### src/rtl/ps2_key_ctrl.sv
// PS/2 keyboard front end: line synchroniser, 11-bit frame receiver with watchdog,
// E0/F0 prefix decoder and a first-word-fall-through event FIFO.
module ps2_key_ctrl #(
    parameter int AW      = 3,
    parameter int TIMEOUT = 50000
) (
    input  logic          clk,
    input  logic          rst,
    input  logic          ps2_clk,
    input  logic          ps2_data,
    input  logic          rd_en,
    input  logic          clr_err,
    output logic [7:0]    key_code,
    output logic          key_ext,
    output logic          key_brk,
    output logic          key_valid,
    output logic [AW:0]   fifo_count,
    output logic          frame_err,
    output logic          overflow
);
    localparam int DEPTH = 1 << AW;
    localparam int WDW   = $clog2(TIMEOUT + 1);

    typedef enum logic {F_IDLE, F_RECV} fstate_t;
    typedef enum logic [1:0] {D_IDLE, D_EXT, D_BRK, D_EXT_BRK} dstate_t;

    logic [1:0]     ps2_clk_sync_q, ps2_data_sync_q;
    logic           ps2_clk_prev_q;
    logic           fe, bit_in;

    fstate_t        fstate_q;
    logic [3:0]     bit_cnt_q;
    logic [7:0]     shift_q;
    logic           parity_q;
    logic [WDW-1:0] wdog_q;
    logic           byte_vld_q;
    logic           frame_err_q;

    dstate_t        dstate_q, dstate_d;
    logic           push, push_ext, push_brk;

    logic [9:0]     mem_q [DEPTH];
    logic [AW-1:0]  wptr_q, rptr_q;
    logic [AW:0]    count_q;
    logic           overflow_q;
    logic           full, pop, wr;
    logic [9:0]     head;

    always_ff @(posedge clk or posedge rst) begin
        if (rst) begin
            ps2_clk_sync_q  <= '0;
            ps2_data_sync_q <= '0;
            ps2_clk_prev_q  <= 1'b0;
        end else begin
            ps2_clk_sync_q  <= {ps2_clk_sync_q[0], ps2_clk};
            ps2_data_sync_q <= {ps2_data_sync_q[0], ps2_data};
            ps2_clk_prev_q  <= ps2_clk_sync_q[1];
        end
    end

    assign fe     = ps2_clk_prev_q & ~ps2_clk_sync_q[1];
    assign bit_in = ps2_data_sync_q[1];

    // Frame receiver; bit_cnt 1-8 data, 9 parity, 10 stop.
    always_ff @(posedge clk or posedge rst) begin
        if (rst) begin
            fstate_q    <= F_IDLE;
            bit_cnt_q   <= '0;
            shift_q     <= '0;
            parity_q    <= 1'b0;
            wdog_q      <= '0;
            byte_vld_q  <= 1'b0;
            frame_err_q <= 1'b0;
        end else begin
            byte_vld_q  <= 1'b0;
            frame_err_q <= frame_err_q & ~clr_err;
            case (fstate_q)
                F_IDLE: begin
                    wdog_q <= '0;
                    if (fe && !bit_in) begin
                        fstate_q  <= F_RECV;
                        bit_cnt_q <= 4'd1;
                    end
                end
                F_RECV: begin
                    if (fe) begin
                        wdog_q    <= '0;
                        bit_cnt_q <= bit_cnt_q + 4'd1;
                        if (bit_cnt_q <= 4'd8) begin
                            shift_q <= {bit_in, shift_q[7:1]};
                        end else if (bit_cnt_q == 4'd9) begin
                            parity_q <= bit_in;
                        end else begin
                            fstate_q  <= F_IDLE;
                            bit_cnt_q <= '0;
                            if ((^{shift_q, parity_q}) && bit_in) begin
                                byte_vld_q <= 1'b1;
                            end else begin
                                frame_err_q <= 1'b1;
                            end
                        end
                    end else if (wdog_q == WDW'(TIMEOUT - 1)) begin
                        wdog_q      <= '0;
                        bit_cnt_q   <= '0;
                        fstate_q    <= F_IDLE;
                        frame_err_q <= 1'b1;
                    end else begin
                        wdog_q <= wdog_q + 1'b1;
                    end
                end
                default: fstate_q <= F_IDLE;
            endcase
        end
    end

    // Push is combinational on byte_vld so the event lands in the FIFO the same cycle.
    always_comb begin
        dstate_d = dstate_q;
        push     = 1'b0;
        push_ext = 1'b0;
        push_brk = 1'b0;
        if (byte_vld_q) begin
            case (dstate_q)
                D_IDLE: begin
                    if (shift_q == 8'hE0)      dstate_d = D_EXT;
                    else if (shift_q == 8'hF0) dstate_d = D_BRK;
                    else                       push = 1'b1;
                end
                D_EXT: begin
                    if (shift_q == 8'hF0) begin
                        dstate_d = D_EXT_BRK;
                    end else if (shift_q != 8'hE0) begin
                        push     = 1'b1;
                        push_ext = 1'b1;
                        dstate_d = D_IDLE;
                    end
                end
                D_BRK: begin
                    push     = 1'b1;
                    push_brk = 1'b1;
                    dstate_d = D_IDLE;
                end
                default: begin
                    push     = 1'b1;
                    push_ext = 1'b1;
                    push_brk = 1'b1;
                    dstate_d = D_IDLE;
                end
            endcase
        end
    end

    always_ff @(posedge clk or posedge rst) begin
        if (rst) dstate_q <= D_IDLE;
        else     dstate_q <= dstate_d;
    end

    assign full = (count_q == (AW + 1)'(DEPTH));
    assign pop  = rd_en && (count_q != '0);
    assign wr   = push && (!full || pop);

    always_ff @(posedge clk) begin
        if (wr) mem_q[wptr_q] <= {push_ext, push_brk, shift_q};
    end

    always_ff @(posedge clk or posedge rst) begin
        if (rst) begin
            wptr_q     <= '0;
            rptr_q     <= '0;
            count_q    <= '0;
            overflow_q <= 1'b0;
        end else begin
            if (wr)  wptr_q <= wptr_q + 1'b1;
            if (pop) rptr_q <= rptr_q + 1'b1;
            if (wr && !pop)      count_q <= count_q + 1'b1;
            else if (!wr && pop) count_q <= count_q - 1'b1;
            overflow_q <= (overflow_q & ~clr_err) | (push & full & ~pop);
        end
    end

    assign head       = mem_q[rptr_q];
    assign key_valid  = (count_q != '0);
    assign key_code   = key_valid ? head[7:0] : 8'h00;
    assign key_brk    = key_valid & head[8];
    assign key_ext    = key_valid & head[9];
    assign fifo_count = count_q;
    assign frame_err  = frame_err_q;
    assign overflow   = overflow_q;
endmodule

### config.mk
export PLATFORM = asap7
export DESIGN_NAME = ps2_key_ctrl
export DESIGN_NICKNAME = d
export VERILOG_FILES = /design/src/rtl/ps2_key_ctrl.sv
export SDC_FILE = /design/constraint.sdc
export NUM_CORES = 1
export LEC_CHECK = 0
export ABC_AREA = 1
export BUFFER_PORTS_ARGS = -buffer_cell BUFx2_ASAP7_75t_R
export CELL_PAD_IN_SITES_DETAIL_PLACEMENT = 0
export CELL_PAD_IN_SITES_GLOBAL_PLACEMENT = 1
export CORE_AREA = 2 2 21.5 12
export CORNER = BC
export DETAILED_ROUTE_END_ITERATION = 6
export DIE_AREA = 0 0 23.5 14
export GPL_TIMING_DRIVEN = 1
export PLACE_DENSITY = 0.88
export SYNTH_ARGS = -nofsm -noshare
export SYNTH_HDL_FRONTEND = slang
export SYNTH_SLANG_ARGS = --single-unit
### constraint.sdc
# times in ps, capacitances in fF
create_clock -name clk -period 650 [get_ports clk]
set_clock_uncertainty 5 [all_clocks]
set_input_delay 130 -clock clk [delete_from_list [all_inputs] [get_ports clk]]
set_output_delay 130 -clock clk [all_outputs]
set_load 2 [all_outputs]
Word level (Yosys, flattened, before mapping). Memory sizes are Yosys's and may differ from the RTL's. Cells that the tools add are included.

Memories: 1. Memory bits (writable): 80. Bits in registers: 50.

Memory list: mem_q (depth 8, width 10, read ports 1, clocked after memory_dff 0, write ports 1, RTL line 42) `logic [9:0] mem_q [DEPTH];`.

Magnitude comparators: 1. Reduce and logical (&&, ||, !) cells: 21. Bitwise gates (word level): 13. Add/sub/neg operators: 6. Mux-type cells: 46. Eq/ne operators: 12.

Operators by type and width (number): $mux 16 (2); $pmux 16 s2 (1); $mux 4 (7); $mux 1 (26); $add 16x1->16 const B (1); $eq 16x16->1 const B (1); $eq 8x8->1 const B (2); $reduce_xor 9->1 (1); $add 4x1->4 const B (2); $eq 4x4->1 const B (2); $mux 2 (4); $mux 8 (1); $ne 8x8->1 const B (1); $pmux 4 s2 (1); $and 1x1->1 (7); $add 3x1->3 const B (2); $logic_and 1x1->1 (6); $ne 3x3->1 const B (2); $pmux 1 s2 (3); $reduce_and 3->1 (2); $not 1->1 (5); $le 4x4->1 const B (1); $logic_not 1->1 (4); $pmux 2 s2 (1); other kinds (13) (14).

Longest topological paths before layout. Gate-level depths: netlist of run 1.

Depth in word-level cells: 10. Depth in mapped cells: 13. Gate-level depth less buffers: 13.

Worst setup path before layout of run 1. OpenSTA, ideal clock, no wires.

Path kind: input-to-reg. Start point: in rd_en. End point: reg count_q[2], in the netlist fifo_count[2]. Arrival time: 283.7 ps. Stages on the path: 10. Buffers on the path: 0. Setup slack: 346.6 ps. Required time: 630.3 ps. Path through: INVx1 > AND3x1 > AOI21x1 > NAND2x1 > INVx2 > FAx1 > INVx1 > OA21x2 > AO21x1 > XOR2x2.

Word-level cells in the longest chain between the ends: 6. Elaborated cells on any way between the ends: 9. Those cells by class: mux: 1; reduce/logical: 8.

Ends and longest elaborated chain: start: declaration (RTL line 11) `input logic rd_en,`; $logic_and 1x1->1 (*) (RTL line 159) `assign pop = rd_en && (count_q != '0);`; $logic_or 1x1->1 (RTL line 160) `assign wr = push && (!full || pop);`; $logic_and 1x1->1 (RTL line 160); $logic_not 1->1 (RTL line 176) `else if (!wr && pop) count_q <= count_q - 1'b1;`; $logic_and 1x1->1 (RTL line 176); $reduce_bool 2->1 (no line); end signal: assignment (RTL line 175) `if (wr && !pop) count_q <= count_q + 1'b1;`; end signal: assignment (RTL line 176); end: declaration (RTL line 44) `logic [AW:0] count_q;`.

Mark *: on every way between the ends. The rest lies on a longest branch, timed or not. A chain may end at the register's enable or synchronous reset.

Worst setup path after layout of run 1.
Start point: reg rptr_q[0]. End point: out key_code[0].

Word-level cells in the longest chain between the ends: 2.

Ends and longest elaborated chain: start: declaration (RTL line 43) `logic [AW-1:0] wptr_q, rptr_q;`; start signal: assignment (RTL line 174) `if (pop) rptr_q <= rptr_q + 1'b1;`; $mem_v2 8x10; $mux 8 (RTL line 183) `assign key_code = key_valid ? head[7:0] : 8'h00;`; end: declaration (RTL line 13) `output logic [7:0] key_code,`.

Every way passes these cells.

==> results of run 1 <==
-- sequential cells by signal, indices dropped and copies added (netlist names) --
register,count
mem_q,80
ps2_clk_sync_q,2
dstate_q,2
overflow,1
wdog_q,16
fstate_q,1
rptr_q,3
frame_err,1
byte_vld_q,1
parity_q,1
fifo_count,4
bit_cnt_q,4
ps2_clk_prev_q,1
wptr_q,3
shift_q,8
ps2_data_sync_q,2
-- kinds of logic (layout without fill, tap and decap cells) --
group	Yosys count	after routing	synth area share [%]
other	1	50	0.0465
adders and majority gates	1	1	0.217
DFF	130	130	45.0
and+or+nand+nor	239	239	23.5
AOI/OAI and AO/OA	212	212	21.8
xor gates and xnor gates	17	17	2.90
buffers and inverters	104	122	6.59
-- per-stage QoR --
step                utilization (%)  std cells  hold WS [ps]  power [mW]
CTS                            54.4        843          25.4        1.18
floorplan                         -        753          25.8       0.750
global route                   54.4        843          26.5        1.21
finish                         54.4        843          24.6        1.18
global placement               51.2        811          26.0       0.814
detailed placement             51.2        811          26.3       0.817
-- cells in the mapped netlist --
library cell / count
FAx1: 1
TIEHIx1: 1
INVx3: 1
NOR3x1: 6
XOR2x2: 16
NOR2x1: 52
AO21x1: 105
BUFx6f: 6
BUFx3: 3
NAND2x1: 104
AND2x4: 1
OAI22x1: 1
AND3x1: 49
OAI21x1: 6
AND4x1: 2
AOI21x1: 6
INVx2: 2
AO22x1: 1
OR4x1: 4
OA21x2: 83
XNOR2x2: 1
BUFx2: 29
INVx1: 63
AO32x1: 10
DFFASRHQNx1: 50
DFFHQNx1: 80
AND2x2: 12
OR2x2: 1
NAND3x1: 8
-- worst reg2reg max path, stage by stage, from the launching register on --
cell	delay, ps
DFFASRHQNx1	55
AND3x1	53
AND3x1	38
AOI21x1	34
AND2x4	33
NAND2x1	66
OA21x2	41
-- layout make-up --
type | instances | area [um^2] | share of cell area, %
clock inverter | 8 | 0.700 | 0.681
timing repair buffer | 24 | 1.78 | 1.73
clock buffer | 24 | 5.22 | 5.08
inverter | 66 | 2.95 | 2.87
multi-input combinational | 469 | 45.5 | 44.3
sequential | 130 | 42.3 | 41.2
tie | 50 | 2.19 | 2.13
tap | 72 | 2.10 | 2.04
-- worst max-delay path by stage --
stage | startpoint | end | slack (ps) | cells past startpoint
floorplan | rd_en | fifo_count[2] | 347 | 10
global placement | rptr_q[0] | key_code[7] | 230 | 7
detailed placement | rptr_q[0] | key_code[3] | 228 | 7
CTS | rptr_q[0] | key_code[3] | 162 | 7
global route | rptr_q[0] | key_code[0] | 140 | 7
finish | rptr_q[0] | key_code[0] | 154 | 7
-- power by group through the flow --
stage               logic, mW  clock network [mW]  registers, mW
finish                  0.438               0.368          0.371
global route            0.459               0.381          0.374
CTS                     0.439               0.370          0.371
detailed placement      0.438                   0          0.379
global placement        0.436                   0          0.379
floorplan               0.389                   0          0.361
-- per-layer routing --
layer | part of all wire (%) | up-vias
M2 | 43 | 3398
M5 | 1.6 | 0
M7 | 0 | -
M4 | 7.4 | 38
M3 | 48 | 279
M6 | 0 | 0
M1 | - | 2383
==> impl_metrics.env, run 1 <==
export IMPL_use_m3_pct=12.6
export IMPL_period_minus_slack_ps=496
export IMPL_status="finished clean"
export IMPL_drc=0
export IMPL_seq_area_frac_synth_pct=45.0
export IMPL_cts_sinks=130
export IMPL_ctsHoldBuffers=0
export IMPL_mappedNetlistArea_um2=94.0
export IMPL_final_cell_mix="AO21x1 (105), NAND2x1 (104), OA21x2 (83)"
export IMPL_cts_resized=0
export IMPL_layout_setup_ws_ps=154
export IMPL_seqPwrFrac_pct=31.5
export IMPL_firstDrtPassIters=3
export IMPL_final_area_um2=103
export IMPL_m2_usage_pct=15.2
export IMPL_rrSetupSlack_ps=316
export IMPL_yosys_warnings=1
export IMPL_worstMarginPinSlew_ps=236
export IMPL_pin_count=23
export IMPL_grt_max_degree=51
export IMPL_path_delay_family="buffers and inverters"
export IMPL_grt_setup_unrepaired="no"
export IMPL_m4_length_um=126
export IMPL_slew_viol_final=0
export IMPL_drtAntennaViolNets=0
export IMPL_numCtsBuffers=17
export IMPL_num_rows=36
export IMPL_coreArea_um2=189
export IMPL_power_frac_comb_pct=37.2
export IMPL_clockBufferDepth=2
export IMPL_min_delay_start="ps2_data_sync_q[0]"
export IMPL_max_freq_ghz=2.02
export IMPL_die_height_um=14
export IMPL_worstSkewPairLatency_ps=63
export IMPL_path_buf_inv=3
export IMPL_area_delta_synth_final_pct=9.24
export IMPL_slew_headroom_pct=26.2
export IMPL_min_path_cells=1
export IMPL_initial_core_util_pct=49.8
export IMPL_clk_pin_slew_worst_paths_ps=12
export IMPL_reg2reg_from="fifo_count[1]"
export IMPL_hold_class="register to register"
export IMPL_setup_viol=0
export IMPL_p_sw_share_pct=34.7
export IMPL_leakage_nw=60.1
export IMPL_ir_drop_v=0.00320
export IMPL_min_period_over_period_pct=76.3
export IMPL_die_width_um=23.5
export IMPL_setup_tns_ps=0
export IMPL_vias_per_cell=7.23
export IMPL_power_frac_clock_pct=31.3
export IMPL_post_cts_setup_buffers=0
export IMPL_critPathArrivalTime_ps=361
export IMPL_reg2reg_depth=6
export IMPL_post_drt_wl_per_cell_um=2.03
export IMPL_hold_end="ps2_data_sync_q[1]"
export IMPL_cpMostUsedCell="AO21x1"
export IMPL_cts_tree="done"
export IMPL_timing_hold_violations_final=0
export IMPL_p_sw_mw=0.409
export IMPL_vias=6098
export IMPL_io_buffers=22
export IMPL_drt_m2_wl_um=739
export IMPL_m3WireLength_um=818
export IMPL_syn_avg_cell_area_um2=0.134
export IMPL_die_area_um2=329
export IMPL_synth_top_area_share_pct=24.8
export IMPL_worst_path_max_fanout=42
export IMPL_htreeDepth=4
export IMPL_synth_largest_area_cell="DFFHQNx1"
export IMPL_r2r_end="mem_q[1][0]"
export IMPL_power_per_cell_area_nw_per_um2=11500
export IMPL_nFillCells=946
export IMPL_nets=765
export IMPL_worstPathRequired_ps=515
export IMPL_synth_cell_type_count=29
export IMPL_final_common_cell="AO21x1"
export IMPL_path_class="register to output pin"
export IMPL_grt_usage_pct=6.42
export IMPL_diodes=0
export IMPL_place_hpwl_mm=1.14
export IMPL_dpl_worst_slack_ps=228
export IMPL_ys_ff_latch=130
export IMPL_cts_root_buf="BUFx4"
export IMPL_gp_congestion=0.553
export IMPL_placedInstanceArea_um2=96.8
export IMPL_grt_pass1_wl_mm=2.76
export IMPL_p_int_mw=0.769
export IMPL_drtIter0Drc=121
export IMPL_start_kind="register"
export IMPL_yosys_top_cells_area="DFFHQNx1 (25%), DFFASRHQNx1 (20%), AO21x1 (9.8%)"
export IMPL_crit_chain="BUFx3, INVx1, AO21x1, AO21x1, AO32x1, NOR2x1, BUFx2"
export IMPL_netlist_instances=704
export IMPL_grt_ovfl_total=0
export IMPL_grt_pass1_vias=5535
export IMPL_cp_slowest_cell="INVx1"
export IMPL_routed_wl_mm=1.71
export IMPL_critPathCaptureType="output pin"
export IMPL_final_layout_size_suffix_gt1_share_pct=22.4
export IMPL_cp_slowest_stage_delay_ps=96
export IMPL_cap_viol_max_count=0
export IMPL_grt_busiest_layer="M2"
export IMPL_grt_use_m4_pct=2.00
No activity file was read; power rests on OpenSTA's default activity.
==> inputs of run 2 (changes only) <==
- CORE_AREA: 2 2 21.5 12 -> 2 2 22.6 12.6
- DIE_AREA: 0 0 23.5 14 -> 0 0 24.6 14.6
- PLACE_DENSITY: 0.88 -> 0.83
- clock period: 650 -> 405 ps (I/O delays scaled with it)
==> run 2 against run 1 <==
Clock-buffer cell count decreased by 1. Combinational power increased by 67%. Design area decreased by 0.33%. Routed wire length increased by 0.88%. Sequential power increased by 57%. Non-clock buffer count increased by 2. Worst hold slack got worse by 13 ps. Clock power increased by 44%. Die area increased by 9.2%. Register-to-register slack got worse by 230 ps. Core utilization decreased by 5.7 points. Sequential share of layout area increased by 0.13 points. Critical path type unchanged. Largest cell class unchanged. Largest power group unchanged.
==> impl_metrics.env, run 2 (synthesized netlist as in run 1, its figures left out) <==
export IMPL_num_rows=38
export IMPL_setup_viol=0
export IMPL_drtIter0Drc=162
export IMPL_die_area_um2=359
export IMPL_cp_slowest_cell="INVx1"
export IMPL_cpMostUsedCell="AO21x1"
export IMPL_timing_hold_ws_ps=12.0
export IMPL_drtAntennaViolNets=0
export IMPL_setup_worst_path_end="key_code[3]"
export IMPL_critPathCaptureType="output pin"
export IMPL_timing_hold_violations_final=0
export IMPL_cts_sinks=130
export IMPL_hold_class="input pin to register"
export IMPL_grt_usage_pct=5.95
export IMPL_cap_viol_max_count=0
export IMPL_ctsHoldBuffers=0
export IMPL_reg2reg_from="fifo_count[1]"
export IMPL_ir_drop_v=0.00550
export IMPL_rrSetupSlack_ps=89
export IMPL_worstPathRequired_ps=319
export IMPL_diodes=0
export IMPL_final_cell_mix="AO21x1 (105), NAND2x1 (104), OA21x2 (83)"
export IMPL_post_drt_wl_per_cell_um=2.03
export IMPL_routed_wl_mm=1.73
export IMPL_vias=6076
export IMPL_die_height_um=14.6
export IMPL_final_common_cell="AO21x1"
export IMPL_cts_root_buf="BUFx4"
export IMPL_cts_tree="done"
export IMPL_min_period_over_period_pct=91.4
export IMPL_critPathArrivalTime_ps=284
export IMPL_r2r_end="fifo_count[2]"
export IMPL_status="finished clean"
export IMPL_cts_resized=0
export IMPL_start_kind="register"
export IMPL_numCtsBuffers=17
export IMPL_totalPowerFinal_mw=1.84
export IMPL_slew_headroom_pct=56.8
export IMPL_reg2reg_depth=10
export IMPL_crit_chain="BUFx3, INVx1, AO21x1, AO21x1, AO32x1, NOR2x1, BUFx2"
export IMPL_grt_max_degree=51
export IMPL_largest_register_ffs=80
export IMPL_grt_pass1_wl_mm=2.77
export IMPL_nets=767
export IMPL_clockBufferDepth=2
export IMPL_coreArea_um2=211
export IMPL_initial_core_util_pct=44.7
export IMPL_max_freq_ghz=2.70
export IMPL_reg_largest_list="mem_q: 80 flops, wdog_q: 16 flops, shift_q: 8 flops"
export IMPL_drc=0
export IMPL_die_width_um=24.6
export IMPL_cp_slowest_stage_delay_ps=56
export IMPL_startpoint="rptr_q[1]"
export IMPL_worst_path_max_fanout=22
export IMPL_post_cts_setup_buffers=0
export IMPL_grt_setup_unrepaired="no"
export IMPL_slew_viol_final=0
export IMPL_worstSkewPairLatency_ps=63
export IMPL_setup_tns_ps=0
export IMPL_io_buffers=22
export IMPL_worstMarginPinSlew_ps=138
export IMPL_leakage_nw=59.5
export IMPL_regMostFlops="mem_q"
export IMPL_power_per_cell_area_nw_per_um2=18000
export IMPL_firstDrtPassIters=4
export IMPL_clk_pin_slew_worst_paths_ps=12
export IMPL_period_minus_slack_ps=370
export IMPL_vias_per_cell=7.16
export IMPL_grt_pass1_vias=5477
export IMPL_path_class="register to output pin"
export IMPL_gp_congestion=0.534
export IMPL_pin_count=23
export IMPL_final_layout_size_suffix_gt1_share_pct=22.6
export IMPL_htreeDepth=4
export IMPL_grt_ovfl_total=0
export IMPL_area_delta_synth_final_pct=8.89
export IMPL_place_hpwl_mm=1.16
run 2: how the worst min path moves through the flow:
stage                           start                 end  depth (start not counted)
CTS                          ps2_data  ps2_data_sync_q[0]                          1
detailed placement  ps2_clk_sync_q[0]   ps2_clk_sync_q[1]                          1
global placement    ps2_clk_sync_q[0]   ps2_clk_sync_q[1]                          1
finish                       ps2_data  ps2_data_sync_q[0]                          1
floorplan           ps2_clk_sync_q[0]   ps2_clk_sync_q[1]                          1
global route                 ps2_data  ps2_data_sync_q[0]                          1
run 2: layout make-up:
| type | count | area (um^2) |
|---|---|---|
| fill | 1051 | 108 |
| clock buffer | 23 | 4.40 |
| clock inverter | 9 | 0.831 |
| tie | 50 | 2.19 |
| timing repair buffer | 26 | 2.01 |
| tap | 76 | 2.22 |
| multi-input combinational | 469 | 45.5 |
| inverter | 66 | 2.95 |
| sequential | 130 | 42.3 |
run 2: worst max-delay path, delay by kind of cell, from the launching register on:
family / cells / cell delay [ps]
and+or+nand+nor: 1 / 9
AOI/OAI and AO/OA: 3 / 69
DFF: 1 / 39
buffers and inverters: 3 / 98
run 2: stage by stage:
step | setup slack, ps | instances | util [%] | cell area [um^2]
after floorplan | 144 | 753 | - | 96.2
after global placement | 90.5 | 817 | 46.1 | 97.1
after detailed placement | 89.8 | 817 | 46.1 | 97.1
after CTS | 34.7 | 849 | 48.6 | 102
after global routing | 20.2 | 849 | 48.6 | 102
final | 34.7 | 849 | 48.6 | 102
run 2: where the power goes:
group	internal (mW)	switching [mW]	total, mW
combinational	0.346	0.386	0.732
clock	0.315	0.216	0.530
sequential	0.514	0.0681	0.582
run 2: metal layers:
layer | routed length, um | vias to the layer above | global-route usage, % | part of all wire (%)
M1 | - | 2387 | - | -
M2 | 778 | 3379 | 15.0 | 45
M3 | 791 | 279 | 10.7 | 46
M4 | 130 | 31 | 2.07 | 7.5
M5 | 28 | 0 | 1.25 | 1.6
M6 | 0 | 0 | 0 | 0
M7 | 0 | - | 0 | 0
==> inputs of run 3 (changes only) <==
- ABC_AREA: 1 -> not set
- CORE_AREA: 2 2 22.6 12.6 -> 2 2 22.4 12.5
- DIE_AREA: 0 0 24.6 14.6 -> 0 0 24.4 14.5
- PLACE_DENSITY: 0.83 -> 0.85
==> run 3 against run 2 <==
Flip-flop and latch count unchanged. First-iteration DRC count increased by 11%. Area after synthesis increased by 0.51%. Design area increased by 1.1%. Die area decreased by 1.5%. Sequential power increased by 6.0%.
==> impl_metrics.env, run 3 <==
export IMPL_path_class="register to output pin"
export IMPL_seq_area_frac_synth_pct=44.7
export IMPL_post_cts_setup_buffers=0
export IMPL_leakage_nw=63.5
export IMPL_final_layout_size_suffix_gt1_share_pct=32.9
export IMPL_yosys_top_cells_area="DFFHQNx1 (25%), DFFASRHQNx1 (20%), AOI21x1 (6.7%)"
export IMPL_pin_count=23
export IMPL_ys_ff_latch=130
export IMPL_synth_flop_cell="DFFHQNx1"
export IMPL_cpMostUsedCell="OA211x2"
export IMPL_drt_m2_wl_um=805
export IMPL_io_buffers=22
export IMPL_crit_chain="BUFx3, INVx1, OA211x2, OR3x1, OA211x2, BUFx2"
export IMPL_placedInstanceArea_um2=97.8
export IMPL_r2r_end="fifo_count[2]"
export IMPL_grt_pass1_wl_mm=3.02
export IMPL_cts_sinks=130
export IMPL_ir_drop_v=0.00592
export IMPL_ctsHoldBuffers=0
export IMPL_die_width_um=24.4
export IMPL_diodes=0
export IMPL_path_delay_family="buffers and inverters"
export IMPL_yosys_warnings=1
export IMPL_cts_resized=0
export IMPL_critPathCaptureType="output pin"
export IMPL_reg2reg_depth=9
export IMPL_regMostFlops="mem_q"
export IMPL_die_area_um2=354
export IMPL_drtIter0Drc=180
export IMPL_reg2reg_from="shift_q[2]"
export IMPL_path_buf_inv=3
export IMPL_numCtsBuffers=17
export IMPL_place_hpwl_mm=1.34
export IMPL_ys_async_sr_fraction_pct=38.5
export IMPL_min_delay_start="ps2_data"
export IMPL_final_area_um2=104
export IMPL_die_height_um=14.5
export IMPL_grt_pass1_vias=5773
export IMPL_synth_top_area_share_pct=24.7
export IMPL_clockBufferDepth=2
export IMPL_startpoint="rptr_q[1]"
export IMPL_power_per_cell_area_nw_per_um2=18700
export IMPL_final_cell_mix="DFFHQNx1 (80), INVx1 (77), NAND2x1 (71)"
export IMPL_min_period_over_period_pct=92.2
export IMPL_nFillCells=995
export IMPL_clk_pin_slew_worst_paths_ps=12
export IMPL_vias=6496
export IMPL_start_kind="register"
export IMPL_m4_length_um=206
export IMPL_worstPathRequired_ps=319
export IMPL_vias_per_cell=7.73
export IMPL_m3WireLength_um=846
export IMPL_worstSkewPairLatency_ps=64
export IMPL_setup_tns_ps=0
export IMPL_period_minus_slack_ps=373
export IMPL_synth_cell_type_count=34
export IMPL_grt_max_degree=45
export IMPL_synth_most_common_cell="DFFHQNx1"
export IMPL_hold_class="input pin to register"
export IMPL_cts_tree="done"
export IMPL_totalPowerFinal_mw=1.94
export IMPL_area_delta_synth_final_pct=9.56
export IMPL_reg_largest_list="mem_q: 80 flops, wdog_q: 16 flops, shift_q: 8 flops"
export IMPL_synth_largest_area_cell="DFFHQNx1"
export IMPL_cap_viol_max_count=0
export IMPL_rrSetupSlack_ps=96
export IMPL_slew_viol_final=0
export IMPL_grt_setup_unrepaired="no"
export IMPL_cp_slowest_cell="OA211x2"
export IMPL_syn_avg_cell_area_um2=0.135
export IMPL_firstDrtPassIters=4
export IMPL_largest_register_ffs=80
export IMPL_mappedNetlistArea_um2=94.5
export IMPL_setup_viol=0
export IMPL_min_path_cells=1
export IMPL_status="finished clean"
export IMPL_initial_core_util_pct=45.4
export IMPL_timing_hold_ws_ps=11.2
export IMPL_critPathArrivalTime_ps=287
export IMPL_highest_layer="M6"
export IMPL_netlist_instances=699
export IMPL_timing_hold_violations_final=0
export IMPL_hold_end="ps2_data_sync_q[0]"
export IMPL_synth_cells_most_frequent="DFFHQNx1 (80), INVx1 (77), NAND2x1 (71), AND2x2 (69), AOI21x1 (54)"
export IMPL_gp_congestion=0.593
export IMPL_worstMarginPinSlew_ps=141
export IMPL_nets=758
export IMPL_grt_usage_pct=6.68
export IMPL_grt_ovfl_total=0
export IMPL_routed_wl_mm=1.91
export IMPL_worst_path_max_fanout=22
export IMPL_htreeDepth=4
export IMPL_drc=0
export IMPL_cts_root_buf="BUFx4"
export IMPL_max_freq_ghz=2.68
export IMPL_drtAntennaViolNets=0
export IMPL_slew_headroom_pct=55.9
export IMPL_post_drt_wl_per_cell_um=2.28
export IMPL_num_rows=38
export IMPL_final_common_cell="DFFHQNx1"
export IMPL_cp_slowest_stage_delay_ps=45
export IMPL_coreArea_um2=208
[run 3: changes by cell type after synthesis, sizes merged, moves of 24 or more]
| cell | change |
|---|---|
| AO21 | -84 |
| AND2 | +56 |
| OA21 | -49 |
| AOI21 | +48 |
| OA211 | +42 |
| NOR2 | -36 |
| NAND2 | -33 |
| OR3 | +24 |
[run 3: cell type report]
type                       instances  area, um^2  share of cell area [%]
multi-input combinational        442        45.2                    43.6
tap                               76        2.22                    2.14
inverter                          77        3.37                    3.25
tie                               50        2.19                    2.11
clock inverter                     6       0.437                   0.422
timing repair buffer              33        2.57                    2.48
sequential                       130        42.3                    40.8
clock buffer                      26        5.34                    5.15
[run 3: routing by layer]
metal  vias up  global-route usage [%]
M1        2383                       -
M4          57                    2.43
M6           0                       0
M7           -                       0
M3         475                    11.8
M5           2                    1.80
M2        3579                    16.8
[run 3: cells by family after synthesis]
group | after synthesis | share of synthesized area, %
other cells | 1 | 0.0463
flops | 130 | 44.7
compound gates | 165 | 19.5
fa+ha+maj | 1 | 0.216
simple gates | 258 | 25.0
buf+inv | 126 | 7.44
xor+xnor | 18 | 3.05
[run 3: how the worst max path moves through the flow]
stage	end	slack [ps]	cells after the start
after global placement	key_ext	107	6
after global routing	key_ext	23	6
after detailed placement	key_ext	105	6
final	key_ext	32	6
after CTS	key_ext	37	6
after floorplan	key_brk	153	6
[run 3: metrics by stage]
step / utilization (%) / cells / setup WS, ps
after floorplan: - / 748 / 153
after global placement: 46.9 / 808 / 107
after detailed placement: 46.9 / 808 / 105
after CTS: 49.7 / 840 / 36.9
after global routing: 49.7 / 840 / 23.1
final: 49.7 / 840 / 31.7
[run 3: power breakdown]
group / switching (mW) / internal (mW)
combinational: 0.376 / 0.362
sequential: 0.0724 / 0.544
clock: 0.208 / 0.376
total: 0.657 / 1.28
